--- config.mk ---
export PLATFORM = ihp-sg13g2
export DESIGN_NAME = shift_unit_seq
export DESIGN_NICKNAME = d
export VERILOG_FILES = /design/src/rtl/shift_unit_seq.sv
export SDC_FILE = /design/constraint.sdc
export NUM_CORES = 1
export LEC_CHECK = 0
export BUFFER_PORTS_ARGS = -buffer_cell sg13g2_buf_2
export CELL_PAD_IN_SITES_DETAIL_PLACEMENT = 0
export CELL_PAD_IN_SITES_GLOBAL_PLACEMENT = 2
export CORE_ASPECT_RATIO = 0.75
export CORE_MARGIN = 20
export CORE_UTILIZATION = 30
export CTS_CLUSTER_DIAMETER = 150
export DETAILED_ROUTE_END_ITERATION = 10
export PLACE_DENSITY_LB_ADDON = 0.1
export SYNTH_ARGS = -nofsm -noshare
export SYNTH_HDL_FRONTEND = slang
export SYNTH_SLANG_ARGS = --single-unit
--- constraint.sdc ---
create_clock -name clk -period 2.25 [get_ports clk]
set_input_delay 0.3375 -clock clk [delete_from_list [all_inputs] [get_ports clk]]
set_output_delay 0.3375 -clock clk [all_outputs]
set_load 0.02 [all_outputs]
--- src/rtl/shift_unit_seq.sv ---
// Multi-cycle shift/rotate unit: one bit position per clock, start/busy/done handshake.
// Logical/arithmetic shifts saturate at reg_width; car_out collects the bits shifted out.
module shift_unit_seq #(
  parameter int reg_width = 8,
  parameter int op_width  = 3
) (
  input  logic                 clk,
  input  logic                 reset,
  input  logic                 start,
  input  logic [op_width-1:0]  op,
  input  logic [reg_width-1:0] ra_in,
  input  logic [reg_width-1:0] rb_in,
  output logic                 busy,
  output logic                 done,
  output logic [reg_width-1:0] res_out,
  output logic [reg_width-1:0] car_out,
  output logic                 zero
);

  localparam int CW = $clog2(reg_width) + 1;
  localparam logic [reg_width-1:0] W_R = reg_width'(reg_width);
  localparam logic [CW-1:0]        W_C = CW'(reg_width);
  localparam logic [CW-1:0]        ONE = CW'(1);

  localparam logic [op_width-1:0] OP_SLL = op_width'(0);
  localparam logic [op_width-1:0] OP_SRL = op_width'(1);
  localparam logic [op_width-1:0] OP_SRA = op_width'(2);
  localparam logic [op_width-1:0] OP_ROL = op_width'(3);
  localparam logic [op_width-1:0] OP_ROR = op_width'(4);

  typedef enum logic [1:0] {IDLE, SHIFT, DONE} state_t;

  state_t               state;
  logic [reg_width-1:0] acc, car, acc_step, car_step, rb_mod;
  logic [CW-1:0]        cnt, n_start;
  logic [op_width-1:0]  op_q;

  // Step count for the incoming request; oversized linear shifts clamp to reg_width.
  always_comb begin
    n_start = '0;
    rb_mod  = rb_in % W_R;
    case (op)
      OP_SLL, OP_SRL, OP_SRA: n_start = (rb_in >= W_R) ? W_C : CW'(rb_in);
      OP_ROL, OP_ROR:         n_start = CW'(rb_mod);
      default:                n_start = '0;
    endcase
  end

  always_comb begin
    acc_step = acc;
    car_step = car;
    case (op_q)
      OP_SLL: begin
        car_step = {car[reg_width-2:0], acc[reg_width-1]};
        acc_step = {acc[reg_width-2:0], 1'b0};
      end
      OP_SRL: begin
        car_step = {acc[0], car[reg_width-1:1]};
        acc_step = {1'b0, acc[reg_width-1:1]};
      end
      OP_SRA: begin
        car_step = {acc[0], car[reg_width-1:1]};
        acc_step = {acc[reg_width-1], acc[reg_width-1:1]};
      end
      OP_ROL:  acc_step = {acc[reg_width-2:0], acc[reg_width-1]};
      OP_ROR:  acc_step = {acc[0], acc[reg_width-1:1]};
      default: begin
        acc_step = acc;
        car_step = car;
      end
    endcase
  end

  always_ff @(posedge clk or posedge reset) begin
    if (reset) begin
      state <= IDLE;
      acc   <= '0;
      car   <= '0;
      cnt   <= '0;
      op_q  <= '0;
      busy  <= 1'b0;
      done  <= 1'b0;
      zero  <= 1'b0;
    end else begin
      case (state)
        IDLE, DONE: begin
          if (start) begin
            acc  <= ra_in;
            car  <= '0;
            op_q <= op;
            cnt  <= n_start;
            if (n_start != '0) begin
              state <= SHIFT;
              busy  <= 1'b1;
              done  <= 1'b0;
            end else begin
              state <= DONE;
              busy  <= 1'b0;
              done  <= 1'b1;
              zero  <= (ra_in == '0);
            end
          end else begin
            state <= IDLE;
            busy  <= 1'b0;
            done  <= 1'b0;
          end
        end
        SHIFT: begin
          acc <= acc_step;
          car <= car_step;
          cnt <= cnt - ONE;
          if (cnt == ONE) begin
            state <= DONE;
            busy  <= 1'b0;
            done  <= 1'b1;
            zero  <= (acc_step == '0);
          end
        end
        default: begin
          state <= IDLE;
          busy  <= 1'b0;
          done  <= 1'b0;
        end
      endcase
    end
  end

  assign res_out = acc;
  assign car_out = car;

endmodule

==> out/qor.csv, run 1 <==
stage,metric,value,unit
status,run status,completed,
power_and_ir_drop,Logic pwr share,0.442,
routing,DRC violation count after routing,0,
placed_design,"Cell Area, Placed",0.00333,mm2
routing,Metal4 wire len,44,um
sta,max-fanout violation count,0,
final_layout,Post-Layout Cell Count,236,
die,Top Ports,41,
worst_setup_path,Worst EP arrival,1.57,ns
power_and_ir_drop,power density cells,631,mW/mm2
synth,Synth Warn #,1,
worst_setup_path,CP Max Fanout,8,
routing,Routed Wire Length,6670,um
clock_network,clock buffer depth,2,
routing,DR WL/cell,28.3,um
final_layout,Fill cells,653,
worst_setup_path,crit path kind,reg2reg,
global_routing,GRT Total Usage,0.0472,
clock_network,hold buffer count at CTS,0,
power_and_ir_drop,P_leak,392,nW
clock_network,Clk Tree Root Cell,buf_4,
final_layout,layout net count,258,
worst_setup_path,Worst setup EP type,flop,
sta,min Tclk post-route,1.49,ns
die,die height,126,um
synth,Post-Syn Instances,184,
clock_network,post-cts sizing count,0,
placed_design,pre-CTS setup slack,0.794,ns
die,row count,22,
synth,Seq cells post-synth,26,
clock_network,clk slew on worst S/H paths,0.05,ns
clock_network,setup bufs post-CTS,0,
clock_network,CTS tree,built,
sta,Final WS setup,0.762,ns
worst_setup_path,crit start category,flop,
sta,Hold WS,0.304,ns
routing,1st-iter DRT viols,42,
routing,Metal3 wire len,3390,um
power_and_ir_drop,Net Sw Frac,0.344,
worst_setup_path,CP max stage delay,0.31,ns
job,number of max-cap violations,0,
clock_network,H-tree Lvls,2,
worst_setup_path,CP required,2.33,ns
clock_network,Num CTS Buffers,5,
clock_network,"Clk Latency, worst-skew pair",0.20,ns
global_routing,first-pass GRT wire length,10300,um
die,Core Area,0.00954,mm2
global_routing,largest net degree at the start of global routing,9,
synth,Mapped Area,0.00298,mm2
synth,syn avg cell area,16.2,um2
worst_hold_path,Hold Crit Class,in2reg,
die,initial core utilization,0.313,
sta,crit share post-route,0.661,
routing,Post-DRT Antenna Nets,0,
routing,vias per cell,6.37,
routing,drt pass-1 iters,4,
worst_setup_path,Most Frequent Cell on Critical Path,mux2_1,
worst_setup_path,crit path cell chain,xor2_1 > mux2_1 > mux2_1 > nor4_2 > nand4_1 > a21oi_1,
die,Die Wd,155,um
die,tap cells,0,
synth,Syn Nets,206,
global_routing,vias in the first global route,1603,
final_layout,"Core Util, Final",0.358,
routing,via count,1504,
synth,sequential element share of the synthesized area,0.427,
placed_design,IO buf count,40,
routing,Metal2 WL,3230,um
clock_network,Sink Count,26,
power_and_ir_drop,Net Switching,739,uW
final_layout,fin area,0.00341,mm2
sta,final setup TNS,0,ns
placed_design,placed insts,229,
final_layout,Antenna Cells,0,
sta,"Setup violations, final",0,
power_and_ir_drop,Total Power,2.15,mW
global_routing,initial antenna violation count,0,
sta,Final Hold Vio Count,0,
power_and_ir_drop,internal power,1.41,mW
synth,Unique masters post-synth,27,
sta,max_slew headroom,0.853,
placed_design,DP Wirelength,5290,um
sta,Worst-Margin Slew,0.370,ns
final_layout,share of cells above drive strength 1,0.208,
sta,fmax,672,MHz
power_and_ir_drop,register share of total power,0.468,
sta,RSZ-0062 raised after global routing,false,
placed_design,Placer Congestion,0.510,
power_and_ir_drop,VDD IR max,4270,uV
worst_setup_path,Critical Path Slowest Stage Cell,xor2_1,
die,die area,0.0196,mm2
power_and_ir_drop,Clk pwr share,0.090,
global_routing,Congestion Overflow GR,0,
final_layout,Layout area overhead,14.4,%
sta,max-slew violations,0,
sta,Fin Clk Skew,0.00145,ns
## power groups by stage
stage | clock network, mW | registers (mW) | logic [mW]
3_5_place_dp | 0 | 1.02 | 0.950
2_1_floorplan | 0 | 1.02 | 0.714
5_1_grt | 0.218 | 1.03 | 1.04
4_1_cts | 0.203 | 1.01 | 0.960
3_3_place_gp | 0 | 1.02 | 0.948
6_report | 0.193 | 1.01 | 0.951
## path summary, 6_finish.rpt
kind / start / to / slack [ns] / cells after the start
min in group asynchronous: reset / res_out[5]$_DFFE_PP0P_ / 0.48 / 2
worst max register to register: op_q[1]$_DFFE_PP0P_ / zero$_DFFE_PP0P_ / 0.76 / 6
worst max-delay path: op_q[1]$_DFFE_PP0P_ / zero$_DFFE_PP0P_ / 0.76 / 6
max in group asynchronous: reset / op_q[0]$_DFFE_PP0P_ / 1.23 / 4
worst min register to register: car_out[0]$_DFFE_PP0P_ / car_out[0]$_DFFE_PP0P_ / 0.32 / 2
worst min-delay path: rb_in[1] / cnt[1]$_DFFE_PP0P_ / 0.30 / 3
## worst max-delay path: cells and delay by family, from the launching register on
kind,cells,cell delay [ns]
DFF,1,0.29
muxes,2,0.36
AOI/OAI and AO/OA,1,0.08
xor gates and xnor gates,1,0.31
and+or+nand+nor,2,0.31
## synth_stat cells
library cell   n  area, um2
nand2_1       30        218
dfrbpq_1      26       1270
mux2_1        25        454
o21ai_1       16        145
inv_1          9       49.0
a21oi_1        8       72.6
nor2_1         8       58.1
a22oi_1        7       75.9
nor3_1         7       63.5
buf_1          6       43.5
nand2b_1       6       54.4
a221oi_1       5       72.6
and2_1         5       45.4
a21o_1         4       50.8
nor2b_1        4       36.3
nor4_1         4       43.5
nand3_1        2       18.1
nand4_1        2       21.8
xnor2_1        2       29.0
buf_16         1       45.4
buf_8          1       23.6
nand3b_1       1       12.7
nor2_2         1       10.9
nor2b_2        1       12.7
nor3_2         1       16.3
nor4_2         1       21.8
xor2_1         1       14.5
## cell usage in the layout (no fill, tap or decap)
cell type / count
a22oi_1: 7
nand2b_1: 6
mux2_1: 25
nor2_2: 1
buf_2: 40
nor2b_1: 4
o21ai_1: 16
nor3_2: 1
nand2_1: 30
nand3b_1: 1
xor2_1: 1
inv_1: 11
nor4_1: 4
buf_1: 13
a21o_1: 4
a21oi_1: 8
nand4_1: 2
nor2b_2: 1
nor4_2: 1
nand3_1: 2
and2_1: 5
a221oi_1: 5
buf_4: 5
nor3_1: 7
nor2_1: 8
xnor2_1: 2
dfrbpq_1: 26
## logic make-up after synthesis
logic type	Yosys count	share of synthesized area
flops	26	0.427
buf+inv	17	0.0541
compound gates	40	0.140
mux	25	0.152
simple gates	73	0.212
xor+xnor	3	0.0146
## sequential cells by signal, summed over array words and instances (netlist names)
register	count
zero	1
cnt	4
state	2
op_q	3
res_out	8
car_out	8
## cell type report
class                           instances  area, um2  share of cell area
Timing Repair Buffer                   53        457               0.134
Inverter                                9       49.0              0.0144
Multi-Input combinational cell        141       1550               0.454
Sequential cell                        26       1270               0.373
Clock inverter                          2       10.9             0.00319
Clock buffer                            5       72.6              0.0213
## metal layers
layer,vias up,GRT usage,share of wire
Metal5,-,0,0
Metal4,0,0,0.0066
Metal1,775,-,-
Metal2,715,0.106,0.48
Metal3,14,0.0851,0.51
Power figures use the tool's default switching activity.
==> run 2: changes to the inputs <==
clock period = 1.3 ns   (was 2.25 ns; I/O delays follow)
==> run 2 against run 1 <==
  * Via count up 3.6%
  * Combinational power increased by 97%
  * Sequential cell count unchanged
  * Register-to-register slack worse by 0.71 ns
  * Global-route usage increased by 0.13 points
  * Clock power rose by 73%
  * Final area is 5.3% higher
  * Sequential power rose by 73%
  * Clock skew up 0.0079 ns
  * Sequential share of layout area shrank 1.8 points
  * Cell count is 9.7% higher
  * Worst hold slack worse by 0.14 ns
==> out/qor.csv, run 2 (same netlist as run 1, synthesis figures left out) <==
stage,metric,value,unit
power_and_ir_drop,Net Switching,1.35,mW
worst_setup_path,CP Max Fanout,4,
status,run status,completed,
worst_setup_path,reg-to-reg endpoint,zero$_DFFE_PP0P_,
worst_setup_path,CP max stage delay,0.22,ns
power_and_ir_drop,register share of total power,0.442,
placed_design,"Cell Area, Placed",0.00345,mm2
clock_network,H-tree Lvls,2,
worst_setup_path,Worst Reg2Reg Path Length in Cells,7,
placed_design,placed insts,245,
routing,Metal2 WL,3500,um
worst_setup_path,Most Frequent Cell on Critical Path,mux2_1,
worst_setup_path,Worst setup EP type,flop,
sta,crit share post-route,0.963,
final_layout,most frequent cells in the layout,"buf_2 (45), buf_1 (31), nand2_1 (30)",
final_layout,share of cells above drive strength 1,0.216,
final_layout,"commonest non-fill, non-tap cell in the layout",buf_2,
die,Top Ports,41,
die,die height,126,um
clock_network,clk slew on worst S/H paths,0.06,ns
routing,via count,1558,
worst_setup_path,"reg-to-reg slack, setup",0.05,ns
routing,DRC violation count after routing,0,
sta,min Tclk post-route,1.25,ns
global_routing,first-pass GRT wire length,10700,um
power_and_ir_drop,Clk pwr share,0.084,
die,die area,0.0196,mm2
routing,Post-DRT Antenna Nets,0,
final_layout,layout net count,281,
power_and_ir_drop,power density cells,1100,mW/mm2
routing,Metal3 wire len,3400,um
worst_setup_path,crit path cell chain,xor2_1 > buf_2 > mux2_1 > mux2_1 > nor4_2 > nand4_1 > a21oi_1,
power_and_ir_drop,internal power,2.60,mW
routing,vias per cell,6.02,
routing,1st-iter DRT viols,64,
power_and_ir_drop,Logic pwr share,0.473,
worst_hold_path,WHS Path Cells,3,
die,initial core utilization,0.313,
clock_network,hold buffer count at CTS,0,
global_routing,GRT Total Usage,0.0485,
worst_setup_path,crit path kind,reg2reg,
placed_design,IO buf count,40,
worst_setup_path,worst r2r src,op_q[1]$_DFFE_PP0P_,
final_layout,Antenna Cells,0,
clock_network,Sink Count,26,
final_layout,"Core Util, Final",0.376,
sta,max-slew violations,0,
clock_network,"Clk Latency, worst-skew pair",0.20,ns
clock_network,Clk Tree Root Cell,buf_4,
routing,Routed Wire Length,6940,um
placed_design,Placer Congestion,0.512,
worst_hold_path,Hold Crit Class,in2reg,
final_layout,Post-Layout Cell Count,259,
sta,Final WS setup,0.0481,ns
sta,Worst-Margin Slew,0.249,ns
power_and_ir_drop,Net Sw Frac,0.343,
job,number of max-cap violations,0,
final_layout,fin area,0.00359,mm2
power_and_ir_drop,VDD IR max,20900,uV
die,row count,22,
routing,DR WL/cell,26.8,um
power_and_ir_drop,P_leak,382,nW
global_routing,largest net degree at the start of global routing,9,
placed_design,pre-CTS setup slack,-0.0397,ns
sta,max-fanout violation count,0,
die,Die Wd,155,um
worst_hold_path,Hold EP,cnt[1]$_DFFE_PP0P_,
worst_setup_path,crit start category,flop,
routing,Metal4 wire len,42,um
worst_setup_path,CP required,1.38,ns
clock_network,Num CTS Buffers,5,
global_routing,vias in the first global route,1675,
global_routing,initial antenna violation count,0,
sta,max_slew headroom,0.901,
worst_hold_path,min-delay src,rb_in[1],
clock_network,CTS tree,built,
worst_setup_path,Worst EP arrival,1.34,ns
die,tap cells,0,
sta,Final Hold Vio Count,0,
global_routing,Congestion Overflow GR,0,
final_layout,Layout area overhead,20.4,%
sta,"Setup violations, final",0,
sta,Fin Clk Skew,0.00935,ns
routing,drt pass-1 iters,4,
clock_network,clock buffer depth,2,
sta,fmax,799,MHz
die,Core Area,0.00954,mm2
placed_design,DP Wirelength,5590,um
worst_setup_path,Critical Path Slowest Stage Cell,dfrbpq_2,
-- run 2: stage by stage --
| step | power, mW | setup TNS (ns) | hold slack, ns |
|---|---|---|---|
| after global placement | 3.54 | 0 | 0.291 |
| after CTS | 3.91 | 0 | 0.156 |
| final | 3.95 | 0 | 0.165 |
| after detailed placement | 3.56 | -0.0397 | 0.303 |
| after global routing | 4.20 | -0.0155 | 0.159 |
| after floorplan | 3.00 | 0 | 0.291 |
-- run 2: layer usage --
metal	vias up	track usage	share of wire
Metal1	824	-	-
Metal2	720	0.111	0.50
Metal3	14	0.0860	0.49
Metal4	0	0	0.0061
Metal5	-	0	0
-- run 2: timing repair --
action | 4_1_cts | 5_1_grt
setup buffers | 0 | 7
gates cloned | 0 | 0
endpoints found under the hold margin | 0 | 0
pin swaps | 2 | 5
setup endpoints to repair | 1 | 1
resized for setup | 2 | 0
-- run 2: cell type report --
| type | count | area, um2 |
|---|---|---|
| fill | 651 | 5950 |
| timing repair buffer | 76 | 633 |
| clock buffer | 5 | 72.6 |
| clock inverter | 2 | 10.9 |
| multi-input combinational | 141 | 1550 |
| inverter | 9 | 49.0 |
| sequential | 26 | 1280 |
-- run 2: worst max-delay path, delay by kind of cell (launching register included) --
kind | cells | cell delay (ns)
compound gates | 1 | 0.08
xor+xnor | 1 | 0.15
buf+inv | 1 | 0.12
flops | 1 | 0.22
mux | 2 | 0.30
simple gates | 2 | 0.28
-- run 2: worst max path at each step --
stage,start,to,cells past startpoint
floorplan,op_q[0]$_DFFE_PP0P_,zero$_DFFE_PP0P_,7
global placement,op_q[0]$_DFFE_PP0P_,zero$_DFFE_PP0P_,6
detailed placement,op_q[0]$_DFFE_PP0P_,zero$_DFFE_PP0P_,6
CTS,op_q[1]$_DFFE_PP0P_,zero$_DFFE_PP0P_,6
global route,op_q[1]$_DFFE_PP0P_,zero$_DFFE_PP0P_,7
finish,op_q[1]$_DFFE_PP0P_,zero$_DFFE_PP0P_,7
-- run 2: power groups by stage --
| stage | combinational, mW | clock [mW] | sequential [mW] |
|---|---|---|---|
| 6_report | 1.87 | 0.333 | 1.75 |
| 5_1_grt | 2.03 | 0.373 | 1.79 |
| 4_1_cts | 1.80 | 0.351 | 1.75 |
| 3_5_place_dp | 1.80 | 0 | 1.76 |
| 3_3_place_gp | 1.79 | 0 | 1.75 |
| 2_1_floorplan | 1.24 | 0 | 1.76 |
==> run 3: changes to the inputs <==
CAP_MARGIN = 10   (was unset)
GPL_TIMING_DRIVEN = 0   (was unset)
==> run 3 against run 2 <==
  * The flow now finishes with violations (negative setup slack)
  * Die area unchanged
  * Worst hold slack worse by 0.0050 ns
  * First-iteration DRC count down 30%
  * Cell count down 2.3%
  * Critical path depth up 1
  * Clock power about the same
  * Sequential share of layout area up 0.13 points
  * Largest power group unchanged
==> out/qor.csv, run 3 (same netlist as run 1, synthesis figures left out) <==
stage,metric,value,unit
clock_network,CTS tree,built,
sta,max-fanout violation count,0,
worst_setup_path,Setup crit end,zero$_DFFE_PP0P_,
final_layout,Layout area overhead,20.0,%
routing,Metal4 wire len,51,um
sta,min Tclk post-route,1.36,ns
sta,Worst-Margin Slew,0.327,ns
routing,Post-DRT Antenna Nets,0,
routing,Max Used Layer,Metal4,
clock_network,Num CTS Buffers,5,
placed_design,IO buf count,40,
routing,DRC violation count after routing,0,
power_and_ir_drop,P_leak,386,nW
sta,Final Hold Vio Count,0,
power_and_ir_drop,Logic pwr share,0.477,
final_layout,"commonest non-fill, non-tap cell in the layout",buf_2,
final_layout,Multi-input gate area,0.00155,mm2
die,die height,126,um
power_and_ir_drop,Net Switching,1.37,mW
worst_hold_path,Hold Crit Class,in2reg,
routing,drt pass-1 iters,4,
worst_setup_path,CP startpoint,op_q[1]$_DFFE_PP0P_,
global_routing,Congestion Overflow GR,0,
status,run status,finished with violations,
die,row count,22,
die,die area,0.0196,mm2
sta,crit share post-route,1.05,
final_layout,layout net count,275,
sta,max_slew headroom,0.869,
power_and_ir_drop,power density cells,1110,mW/mm2
clock_network,H-tree Lvls,2,
placed_design,Placer Congestion,0.513,
sta,max-slew violations,0,
clock_network,"Clk Latency, worst-skew pair",0.20,ns
worst_setup_path,Worst setup EP type,flop,
sta,fmax,733,MHz
worst_setup_path,"reg-to-reg slack, setup",-0.06,ns
clock_network,hold buffer count at CTS,0,
final_layout,Fill cells,630,
worst_hold_path,WHS Path Cells,3,
global_routing,vias in the first global route,1629,
power_and_ir_drop,Net Sw Frac,0.345,
sta,RSZ-0062 raised after global routing,true,
worst_setup_path,Worst EP arrival,1.45,ns
routing,Metal2 WL,3800,um
final_layout,Antenna Cells,0,
worst_setup_path,CP Max Fanout,7,
die,Core Area,0.00954,mm2
routing,vias per cell,6.02,
worst_setup_path,Worst Reg2Reg Path Length in Cells,8,
sta,"Setup violations, final",1,
clock_network,clk slew on worst S/H paths,0.06,ns
routing,Metal3 wire len,3570,um
sta,Fin Clk Skew,0.00903,ns
global_routing,largest net degree at the start of global routing,9,
clock_network,clock buffer depth,2,
die,initial core utilization,0.313,
global_routing,initial antenna violation count,0,
sta,Final WS setup,-0.0643,ns
power_and_ir_drop,internal power,2.60,mW
power_and_ir_drop,register share of total power,0.439,
power_and_ir_drop,Clk pwr share,0.084,
final_layout,Post-Layout Cell Count,253,
power_and_ir_drop,VDD IR max,8760,uV
final_layout,"Core Util, Final",0.375,
die,tap cells,0,
final_layout,register area,0.00128,mm2
final_layout,most frequent cells in the layout,"buf_2 (45), nand2_1 (30), mux2_1 (25)",
routing,DR WL/cell,29.3,um
worst_setup_path,reg-to-reg endpoint,zero$_DFFE_PP0P_,
clock_network,Clk Tree Root Cell,buf_4,
worst_setup_path,crit start category,flop,
final_layout,share of cells above drive strength 1,0.233,
job,number of max-cap violations,0,
die,Die Wd,155,um
placed_design,DP Wirelength,5800,um
routing,via count,1522,
worst_setup_path,CP required,1.38,ns
clock_network,Sink Count,26,
placed_design,placed insts,237,
global_routing,first-pass GRT wire length,11200,um
status,failing checks,negative setup slack,
routing,Routed Wire Length,7420,um
worst_setup_path,worst r2r src,op_q[1]$_DFFE_PP0P_,
sta,final setup TNS,-0.0643,ns
routing,1st-iter DRT viols,45,
die,Top Ports,41,
worst_setup_path,crit path kind,reg2reg,
global_routing,GRT Total Usage,0.0516,
-- run 3: critical path, cell delays in order (launching register included) --
cell and delay [ns]:
dfrbpq_2 0.23, xor2_1 0.13, buf_2 0.12, buf_2 0.08
mux2_1 0.11, a221oi_1 0.20, nor2b_1 0.15, nand4_1 0.13
a21oi_1 0.10
-- run 3: per-stage QoR --
step           hold slack [ns]  setup slack (ns)  area (um2)  total power, mW
2_1_floorplan            0.291            0.0288        2980             3.00
3_3_place_gp             0.295            -0.181        3350             3.47
3_5_place_dp             0.294            -0.400        3440             3.56
4_1_cts                  0.154           -0.0997        3600             4.03
5_1_grt                  0.157            -0.124        3580             4.22
6_report                 0.160           -0.0643        3580             3.97
-- run 3: power groups by stage --
stage	sequential, mW	clock (mW)	combinational [mW]
detailed placement	1.73	0	1.83
global placement	1.72	0	1.75
finish	1.74	0.333	1.89
global route	1.78	0.371	2.07
floorplan	1.76	0	1.24
CTS	1.73	0.346	1.96
-- run 3: what timing repair did --
item                                    4_1_cts  5_1_grt
resized for setup                            10        2
setup buffers                                 9        3
endpoints found under the setup margin       14       17
pin swaps                                     4        5
-- run 3: worst min-delay path by stage --
stage	start	to	slack [ns]
final	rb_in[1]	cnt[1]$_DFFE_PP0P_	0.16
after detailed placement	zero$_DFFE_PP0P_	zero$_DFFE_PP0P_	0.29
after global routing	rb_in[1]	cnt[1]$_DFFE_PP0P_	0.16
after floorplan	rb_in[1]	cnt[1]$_DFFE_PP0P_	0.29
after global placement	zero$_DFFE_PP0P_	zero$_DFFE_PP0P_	0.29
after CTS	rb_in[1]	cnt[1]$_DFFE_PP0P_	0.15
-- run 3: per-layer routing --
layer | up-vias | track usage
Metal1 | 810 | -
Metal2 | 704 | 0.123
Metal3 | 8 | 0.0878
Metal4 | 0 | 0
Metal5 | - | 0
-- run 3: final cells by class --
type / count / share of cell area
flip-flops and latches: 26 / 0.357
repair buffers: 64 / 0.161
clock buffers: 5 / 0.0203
inverters: 9 / 0.0137
multi-input cells: 141 / 0.433
clock inverters: 2 / 0.00304
plain buffers: 6 / 0.0122
